[src/rtl/rob_flush_sequencer_if.sv]
// Flush/return/dispatch signal bundle for rob_flush_sequencer.
// master: ROB/freelist/dispatch side. slave: the sequencer.
interface rob_flush_sequencer_if #(
  parameter int N_ROB    = 32,
  parameter int N_WAY    = 2,
  parameter int CDB_BITS = 6
);
  localparam int PEND_W = $clog2(N_ROB) + 1;

  logic                               branch_haz;
  logic [N_ROB-1:0][CDB_BITS-1:0]     free_list_haz;
  logic                               fl_ready;
  logic [N_WAY-1:0]                   ret_valid;
  logic [N_WAY-1:0][CDB_BITS-1:0]     ret_tag;
  logic                               dispatch_stall;
  logic                               busy;
  logic [PEND_W-1:0]                  pending;
  logic                               overflow_err;

  modport master (
    output branch_haz, free_list_haz, fl_ready,
    input  ret_valid, ret_tag, dispatch_stall, busy, pending, overflow_err
  );

  modport slave (
    input  branch_haz, free_list_haz, fl_ready,
    output ret_valid, ret_tag, dispatch_stall, busy, pending, overflow_err
  );
endinterface

[src/rtl/rob_flush_sequencer.sv]
// rob_flush_sequencer: captures the squashed destination tags presented on a
// branch flush and returns them to the freelist N_WAY per cycle, holding
// dispatch stalled until recovery finishes.
// Optional build macro: ROB_FLUSH_BYPASS_EN -- in the flush cycle itself the
// lowest N_WAY non-zero tags go straight to the freelist and only the
// remainder is captured.
//
// state    | meaning
// ---------+-----------------------------------------------------------
// S_IDLE   | no recovery in progress; waiting for branch_haz
// S_DRAIN  | captured tags being returned, lowest index first
// S_SETTLE | one cycle for the freelist head to update, then S_IDLE
module rob_flush_sequencer #(
  parameter int N_ROB    = 32,
  parameter int N_WAY    = 2,
  parameter int CDB_BITS = 6
) (
  input  logic                 clock,
  input  logic                 reset,
  rob_flush_sequencer_if.slave bus
);
  localparam int PEND_W = $clog2(N_ROB) + 1;

  localparam logic [1:0] S_IDLE   = 2'd0;
  localparam logic [1:0] S_DRAIN  = 2'd1;
  localparam logic [1:0] S_SETTLE = 2'd2;

  logic [1:0]                     state;
  logic [N_ROB-1:0][CDB_BITS-1:0] tag_q;
  logic [N_ROB-1:0]               vld_q;
  logic                           ovf_q;

  logic [N_ROB-1:0]               in_nz;
  logic [N_ROB-1:0]               src_vld;
  logic [N_ROB-1:0][CDB_BITS-1:0] src_tag;
  logic [N_ROB-1:0]               rem;
  logic [N_ROB-1:0]               take;
  logic [N_ROB-1:0]               keep;
  logic [N_WAY-1:0]               rv;
  logic [N_WAY-1:0][CDB_BITS-1:0] rt;
  logic [PEND_W-1:0]              pop;
  logic                           found;

  // Tag 0 means "no register", so only non-zero incoming tags are live.
  always_comb begin
    for (int i = 0; i < N_ROB; i++) in_nz[i] = |bus.free_list_haz[i];
  end

  // Choose what may be offered this cycle; nothing is offered while reset is low.
  always_comb begin
    src_vld = '0;
    src_tag = tag_q;
    if (reset) begin
      if (state == S_DRAIN && bus.fl_ready) begin
        src_vld = vld_q;
      end
`ifdef ROB_FLUSH_BYPASS_EN
      else if (state == S_IDLE && bus.branch_haz && bus.fl_ready) begin
        src_vld = in_nz;
        src_tag = bus.free_list_haz;
      end
`endif
    end
  end

  // Pack the lowest-indexed live entries onto the slots, slot 0 first.
  always_comb begin
    rem   = src_vld;
    take  = '0;
    rv    = '0;
    rt    = '0;
    found = 1'b0;
    for (int s = 0; s < N_WAY; s++) begin
      found = 1'b0;
      for (int i = 0; i < N_ROB; i++) begin
        if (!found && rem[i]) begin
          found  = 1'b1;
          rv[s]  = 1'b1;
          rt[s]  = src_tag[i];
          rem[i] = 1'b0;
          take[i] = 1'b1;
        end
      end
    end
    keep = ((state == S_IDLE) ? in_nz : vld_q) & ~take;
  end

  // Count of captured tags still owed to the freelist.
  always_comb begin
    pop = '0;
    for (int i = 0; i < N_ROB; i++) pop = pop + PEND_W'(vld_q[i]);
  end

  // Recovery FSM, capture buffer and sticky overflow flag.
  always_ff @(posedge clock) begin
    if (!reset) begin
      state <= S_IDLE;
      tag_q <= '0;
      vld_q <= '0;
      ovf_q <= 1'b0;
    end else begin
      case (state)
        S_IDLE: begin
          if (bus.branch_haz) begin
            tag_q <= bus.free_list_haz;
            vld_q <= keep;
            state <= (|keep) ? S_DRAIN : S_SETTLE;
          end
        end
        S_DRAIN: begin
          if (bus.branch_haz) ovf_q <= 1'b1;
          vld_q <= keep;
          if (!(|keep)) state <= S_SETTLE;
        end
        S_SETTLE: begin
          if (bus.branch_haz) ovf_q <= 1'b1;
          state <= S_IDLE;
        end
        default: state <= S_IDLE;
      endcase
    end
  end

  assign bus.ret_valid      = rv;
  assign bus.ret_tag        = rt;
  assign bus.busy           = (state != S_IDLE);
  assign bus.dispatch_stall = (state != S_IDLE) | bus.branch_haz;
  assign bus.pending        = pop;
  assign bus.overflow_err   = ovf_q;
endmodule

[src/flat_wrapper.sv]
// flat-port wrapper written by rule: the top's interface ports become plain ports
module rob_flush_sequencer_flat 
#(
  parameter int N_ROB    = 32,
  parameter int N_WAY    = 2,
  parameter int CDB_BITS = 6
)
  (clock, reset, bus_branch_haz, bus_free_list_haz, bus_fl_ready, bus_ret_valid, bus_ret_tag, bus_dispatch_stall, bus_busy, bus_pending, bus_overflow_err);
  rob_flush_sequencer_if #(.N_ROB(N_ROB), .N_WAY(N_WAY), .CDB_BITS(CDB_BITS)) bus_i ();
  input  logic clock;
  input  logic reset;
  input wire logic [$bits(bus_i.branch_haz)-1:0] bus_branch_haz;
  input wire logic [$bits(bus_i.free_list_haz)-1:0] bus_free_list_haz;
  input wire logic [$bits(bus_i.fl_ready)-1:0] bus_fl_ready;
  output wire logic [$bits(bus_i.ret_valid)-1:0] bus_ret_valid;
  output wire logic [$bits(bus_i.ret_tag)-1:0] bus_ret_tag;
  output wire logic [$bits(bus_i.dispatch_stall)-1:0] bus_dispatch_stall;
  output wire logic [$bits(bus_i.busy)-1:0] bus_busy;
  output wire logic [$bits(bus_i.pending)-1:0] bus_pending;
  output wire logic [$bits(bus_i.overflow_err)-1:0] bus_overflow_err;
  assign bus_i.branch_haz = bus_branch_haz;
  assign bus_i.free_list_haz = bus_free_list_haz;
  assign bus_i.fl_ready = bus_fl_ready;
  assign bus_ret_valid = bus_i.ret_valid;
  assign bus_ret_tag = bus_i.ret_tag;
  assign bus_dispatch_stall = bus_i.dispatch_stall;
  assign bus_busy = bus_i.busy;
  assign bus_pending = bus_i.pending;
  assign bus_overflow_err = bus_i.overflow_err;
  rob_flush_sequencer #(.N_ROB(N_ROB), .N_WAY(N_WAY), .CDB_BITS(CDB_BITS)) u_core (.clock(clock), .reset(reset), .bus(bus_i));
endmodule
[config.mk]
export PLATFORM = asap7
export DESIGN_NAME = rob_flush_sequencer_flat
export DESIGN_NICKNAME = d
export VERILOG_FILES = /design/src/rtl/rob_flush_sequencer_if.sv /design/src/rtl/rob_flush_sequencer.sv /design/src/flat_wrapper.sv
export SDC_FILE = /design/constraint.sdc
export NUM_CORES = 1
export LEC_CHECK = 0
export ABC_AREA = 1
export BUFFER_PORTS_ARGS = -buffer_cell BUFx2_ASAP7_75t_R
export CELL_PAD_IN_SITES_DETAIL_PLACEMENT = 1
export CELL_PAD_IN_SITES_GLOBAL_PLACEMENT = 1
export CORE_MARGIN = 1
export CORE_UTILIZATION = 50
export CORNER = TC
export CTS_CLUSTER_DIAMETER = 30
export DETAILED_ROUTE_END_ITERATION = 10
export PLACE_DENSITY = 0.91
export SKIP_LAST_GASP = 1
export SYNTH_ARGS = -nofsm -noshare
export SYNTH_HDL_FRONTEND = slang
export SYNTH_SLANG_ARGS = --single-unit
[constraint.sdc]
# times in ps, capacitances in fF
create_clock -name clock -period 1800 [get_ports clock]
set_clock_uncertainty 5 [all_clocks]
set_input_delay 450 -clock clock [delete_from_list [all_inputs] [get_ports clock]]
set_output_delay 450 -clock clock [all_outputs]
set_load 0.5 [all_outputs]
==> impl_metrics.json, run 1 <==
{
  "outcome": "complete, no violations",
  "drtIter0Drc": 562,
  "yosys.area_share.xor_xnor_pct": 0.3219,
  "placementRows": 82,
  "post-route-util_pct": 54.71,
  "drc_errors": 0,
  "post-cts-setup-buffers": 0,
  "worst_slack_ps": 133.0,
  "synth_adder_area_share_pct": 2.131,
  "m4_length_um": 575,
  "finalWirelength_um": 6398,
  "synth_top_flop_cell": "DFFHQNx1",
  "rsz0062_at_grt": "no",
  "wl_per_cell_um": 2.603,
  "cp.required_ps": 1345,
  "ir_worst_vdd_mv": 1.312,
  "period_share_pct": 92.61,
  "grt_pass1_wl_um": 9748,
  "wirelength_m2_um": 2326,
  "fp.coreArea_um2": 492.6,
  "maxCapViolCount": 0,
  "place_ws_ps": 141.6,
  "synthToLayoutAreaGrowth_pct": 8.189,
  "yosys.cell_types.count": 38,
  "synth_top_cells_by_area": "DFFHQNx1 27%, NAND2x1 11%, OA211x2 9.3%",
  "synth.ff_latch_count": 227,
  "seq_area_frac_synth_pct": 26.57,
  "crit_path_start_kind": "input pin",
  "fin_tns_setup_ps": 0,
  "htree_levels": 1,
  "fp.dieW_um": 24.32,
  "route.vias.total": 19200,
  "port_buffers": 218,
  "first_global_vias": 18480,
  "cts_made_buffers": 15,
  "grt_max_degree": 190,
  "whs_ps": 62.38,
  "setup.worst_path.end_class": "primary output",
  "layout-drive-gt1-share_pct": 24.76,
  "yosysMostFrequentCell": "INVx1",
  "clock-sinks": 227,
  "power_w": 0.0005187,
  "relSlewSlack_pct": 16.14,
  "cts_tree": "done",
  "tightest_slew_ps": 268.4,
  "dr.pass1.iters": 6,
  "antennaDiodeCount": 0,
  "p_per_area_mw_per_mm2": 1925,
  "root_buffer": "BUFx8",
  "die-area_um2": 591.5,
  "ant_nets": 0,
  "synth-simple-area-share_pct": 42.93,
  "async_reset_ff_share_pct": 0,
  "hold_class": "flip-flop to flip-flop",
  "arrival_ps": 1212,
  "synth_fp_nets": 2368,
  "avgSynthCellArea_um2": 0.1161,
  "critical_path_class": "input pin to primary output",
  "m3_length_um": 3261,
  "gp_congestion": 0.6170,
  "synth_commonest_cells": "363 x INVx1, 313 x NAND2x1, 227 x DFFHQNx1",
  "finalHoldViolations": 0,
  "drv_slew": 0,
  "initial_core_util_pct": 50.57,
  "layout.nets": 2508,
  "clk_latency_ps": 84,
  "cts_max_path_buffers": 3,
  "path_max_fanout": 11,
  "vias_per_cell": 7.810,
  "synth_compound_area_share_pct": 18.25,
  "yosys.area.top_type": "DFFHQNx1",
  "io_pins": 219,
  "synth_cells": 2146,
  "clk_pin_slew_worst_paths_ps": 16,
  "grtUsageTotal_pct": 12.78,
  "dp_hpwl_um": 4986,
  "holdBufCountCts": 0,
  "leakagePower_nw": 223.5,
  "synth_warnings": 1,
  "fmax_ghz": 0.5999,
  "syn_area_um2": 249.1,
  "period_minus_slack_ps": 1667,
  "grt_overflow": 0,
  "post-synth-top-area-fraction_pct": 26.57,
  "synth_comb_area_leader": "simple AND/OR/NAND/NOR gates",
  "cts.repair.resized": 0,
  "die-height_um": 24.32,
  "setup_viol": 0
}
[report_power, final]
part / switching [W] / total (W) / internal (W)
clock: 0.0000550 / 0.000117 / 0.0000622
combinational: 0.000130 / 0.000227 / 0.0000968
sequential: 0.00000952 / 0.000174 / 0.000165
[cells by family (layout without fill, tap and decap cells)]
kind of cell / count (synthesis) / count (layout)
buffers and inverters: 480 / 628
XOR/XNOR: 5 / 5
adder cells (fa/ha/maj): 26 / 26
AND/OR/NAND/NOR: 1012 / 1012
AO/OA/AOI/OAI: 396 / 396
flip-flops: 227 / 227
[worst max-delay path, cell delays in order]
cell     delay, ps
BUFx4           30
INVx2           28
NOR2x1          24
INVx1           18
NOR3x1          55
NOR3x1          47
NAND3x2         36
NOR2x1          21
NAND2x1         18
NOR3x1          37
NAND3x1         32
NOR3x1          25
NAND3x1         39
NOR3x2          34
NAND3x1         38
NOR3x1          42
NAND3x1         45
NOR3x2          33
NAND2x2         21
NOR2x1          33
NAND2x1         26
NAND3x1         15
NOR2x1          15
NAND3x1         12
BUFx2           21
[metal layers]
layer	track usage (%)	share of wire, %	vias to the layer above
M2	29.29	36	10630
M3	27.31	51	1031
M1	-	-	7340
M7	0	0	-
M4	2.364	9.0	195
M6	0	0	0
M5	2.851	3.7	4
[final cells by class]
type | count | area [um2]
clock buffers | 23 | 5.395
multi-input cells | 1439 | 158.5
fillers | 3655 | 223.1
well taps | 164 | 4.782
inverters | 370 | 16.34
clock inverters | 2 | 0.1750
flip-flops and latches | 227 | 66.19
repair buffers | 233 | 18.11
[through the flow]
step	cell area, um2	std cells
after floorplan	249.1	2146
after detailed placement	263.1	2431
after global placement	263.1	2431
after CTS	268.6	2456
after global routing	269.5	2458
final	269.5	2458
[worst paths after layout]
check	startpoint	to	slack, ps	depth (start not counted)
hold / removal	u_core.bus.overflow_err	u_core.bus.overflow_err	62	2
setup / recovery	reset	bus_ret_tag[7]	133	25
setup reg to reg	u_core.state[1]	u_core.vld_q[31]	951	25
hold reg to reg	u_core.bus.overflow_err	u_core.bus.overflow_err	62	2
[sequential cells by signal (all words and copies together), names as in the netlist]
signal and count:
u_core.state 2, u_core.vld_q 32, u_core.src_tag 192, u_core.bus.overflow_err 1
[cell usage in the layout (no fill, tap or decap), types with 20 or more instances in the layout]
cell	instances
AND2x2	25
AND3x1	98
AND4x1	20
AO21x1	46
AO32x1	22
AOI21x1	56
BUFx2	221
DFFHQNx1	227
FAx1	26
INVx1	361
NAND2x1	313
NAND3x1	104
NOR2x1	190
NOR3x1	37
OA211x2	198
OA21x2	20
OAI21x1	34
OR3x1	159
Power figures use the tool's default switching activity.
==> run 2: changes to the inputs <==
CORE_UTILIZATION = 28   (was 50)
PLACE_DENSITY = 0.58   (was 0.91)
==> run 2 against run 1 <==
Against the previous run:
- clock-buffer cell count fell by 1
- global-route usage down 4.4 points
- critical path depth unchanged
- maximum frequency down 0.88%
- total power grew 1.7%
- non-clock buffer count shrank 3
- critical path type unchanged
==> impl_metrics.json, run 2 (synthesis results as in run 1) <==
{
  "antennaDiodeCount": 0,
  "cts.repair.resized": 0,
  "worst_slack_ps": 118.1,
  "drv_slew": 0,
  "stdcell_count": 2567,
  "dp_cells": 2540,
  "wirelength_m2_um": 2861,
  "crit_path_start_kind": "input pin",
  "layout-drive-gt1-share_pct": 24.71,
  "m4_length_um": 341,
  "fmax_ghz": 0.5946,
  "clk_pin_slew_worst_paths_ps": 15,
  "dr.pass1.iters": 6,
  "port_buffers": 218,
  "cp.required_ps": 1345,
  "clock-sinks": 227,
  "ir_worst_vdd_mv": 1.104,
  "htree_levels": 1,
  "cp-startpoint": "reset",
  "path_max_fanout": 20,
  "route.vias.total": 18910,
  "finalHoldViolations": 0,
  "root_buffer": "BUFx8",
  "fp.coreArea_um2": 883.7,
  "p_per_area_mw_per_mm2": 1932,
  "post-cts-setup-buffers": 0,
  "fin_tns_setup_ps": 0,
  "seq_area_um2": 66.19,
  "final_cell_mix": "360 x INVx1, 313 x NAND2x1, 227 x DFFHQNx1",
  "placementRows": 110,
  "wl_per_cell_um": 2.782,
  "dp_hpwl_um": 5624,
  "grt_pass1_wl_um": 10560,
  "drtIter0Drc": 520,
  "gp_congestion": 0.5668,
  "holdBufCountCts": 0,
  "leakagePower_nw": 224.3,
  "tightest_slew_ps": 265.9,
  "dr.max_layer_used": "M5",
  "hp-start": "u_core.bus.overflow_err",
  "place_ws_ps": 117.2,
  "relSlewSlack_pct": 16.89,
  "grtUsageTotal_pct": 8.355,
  "fillers": 5090,
  "setup.worst_path.end_class": "primary output",
  "grt_max_degree": 210,
  "fp.dieW_um": 31.83,
  "vias_per_cell": 7.365,
  "first_global_vias": 18410,
  "grt_overflow": 0,
  "layout.nets": 2506,
  "cts_max_path_buffers": 3,
  "drc_errors": 0,
  "critical_path_class": "input pin to primary output",
  "finalWirelength_um": 7141,
  "final_cell_area_um2": 273.2,
  "hold_class": "flip-flop to flip-flop",
  "maxCapViolCount": 0,
  "dpl_cell_area_um2": 266.3,
  "final_common_cell": "INVx1",
  "die-height_um": 31.83,
  "r2r-start": "u_core.state[1]",
  "rsz0062_at_grt": "no",
  "cts_tree": "done",
  "m3_length_um": 3621,
  "period_share_pct": 93.44,
  "largest_register_ffs": 192,
  "initial_core_util_pct": 28.19,
  "power_w": 0.0005277,
  "ant_nets": 0,
  "multi_input_area_um2": 158.5,
  "period_minus_slack_ps": 1682,
  "clk_latency_ps": 87,
  "arrival_ps": 1227,
  "die-area_mm2": 0.001013,
  "io_pins": 219,
  "setup_viol": 0,
  "synthToLayoutAreaGrowth_pct": 9.658,
  "outcome": "complete, no violations",
  "cts_made_buffers": 16
}
## run 2: cell count changes in the layout (fill, tap and decap cells not counted), sizes merged
cell  previous run  this run
BUF            256       252
INV            372       373
## run 2: cell type report
class / instances / area share (%)
clock buffer: 22 / 2.098
inverter: 370 / 5.989
clock inverter: 3 / 0.09074
multi-input combinational: 1439 / 58.03
timing repair buffer: 230 / 6.619
tap: 276 / 2.946
sequential: 227 / 24.23
## run 2: critical path: stages
cell,delay (ps)
BUFx4,25
INVx2,37
NOR2x1,29
INVx1,20
NOR3x1,55
NOR3x1,47
NAND3x2,37
NOR2x1,22
NAND2x1,18
NOR3x1,37
NAND3x1,33
NOR3x1,24
NAND3x1,40
NOR3x2,35
NAND3x1,39
NOR3x1,41
NAND3x1,45
NOR3x2,33
NAND2x2,20
NOR2x1,33
NAND2x1,27
NAND3x1,15
NOR2x1,16
NAND3x1,12
BUFx2,21
## run 2: stage by stage
stage	hold WS (ps)	utilization (%)
global route	64.99	30.91
detailed placement	63.66	30.14
CTS	63.87	30.81
global placement	62.97	30.14
finish	62.69	30.91
floorplan	61.24	-
## run 2: routing by layer
layer	track usage, %	vias to the layer above
M1	-	7337
M2	18.75	10620
M3	18.18	752
M4	1.223	194
M5	2.166	0
M6	0	0
M7	0	-
## run 2: final timing paths
kind	endpoint	slack, ps	cells after the start
setup / recovery	bus_ret_tag[8]	118	25
hold / removal	u_core.bus.overflow_err	63	2
setup reg to reg	u_core.state[0]	972	22
hold reg to reg	u_core.bus.overflow_err	63	2
## run 2: power breakdown
group / leakage, nW / total [W] / internal [W] / switching (W)
clock network: 9.11 / 0.000124 / 0.0000669 / 0.0000572
logic: 164 / 0.000229 / 0.0000968 / 0.000132
registers: 51.5 / 0.000174 / 0.000165 / 0.00000945
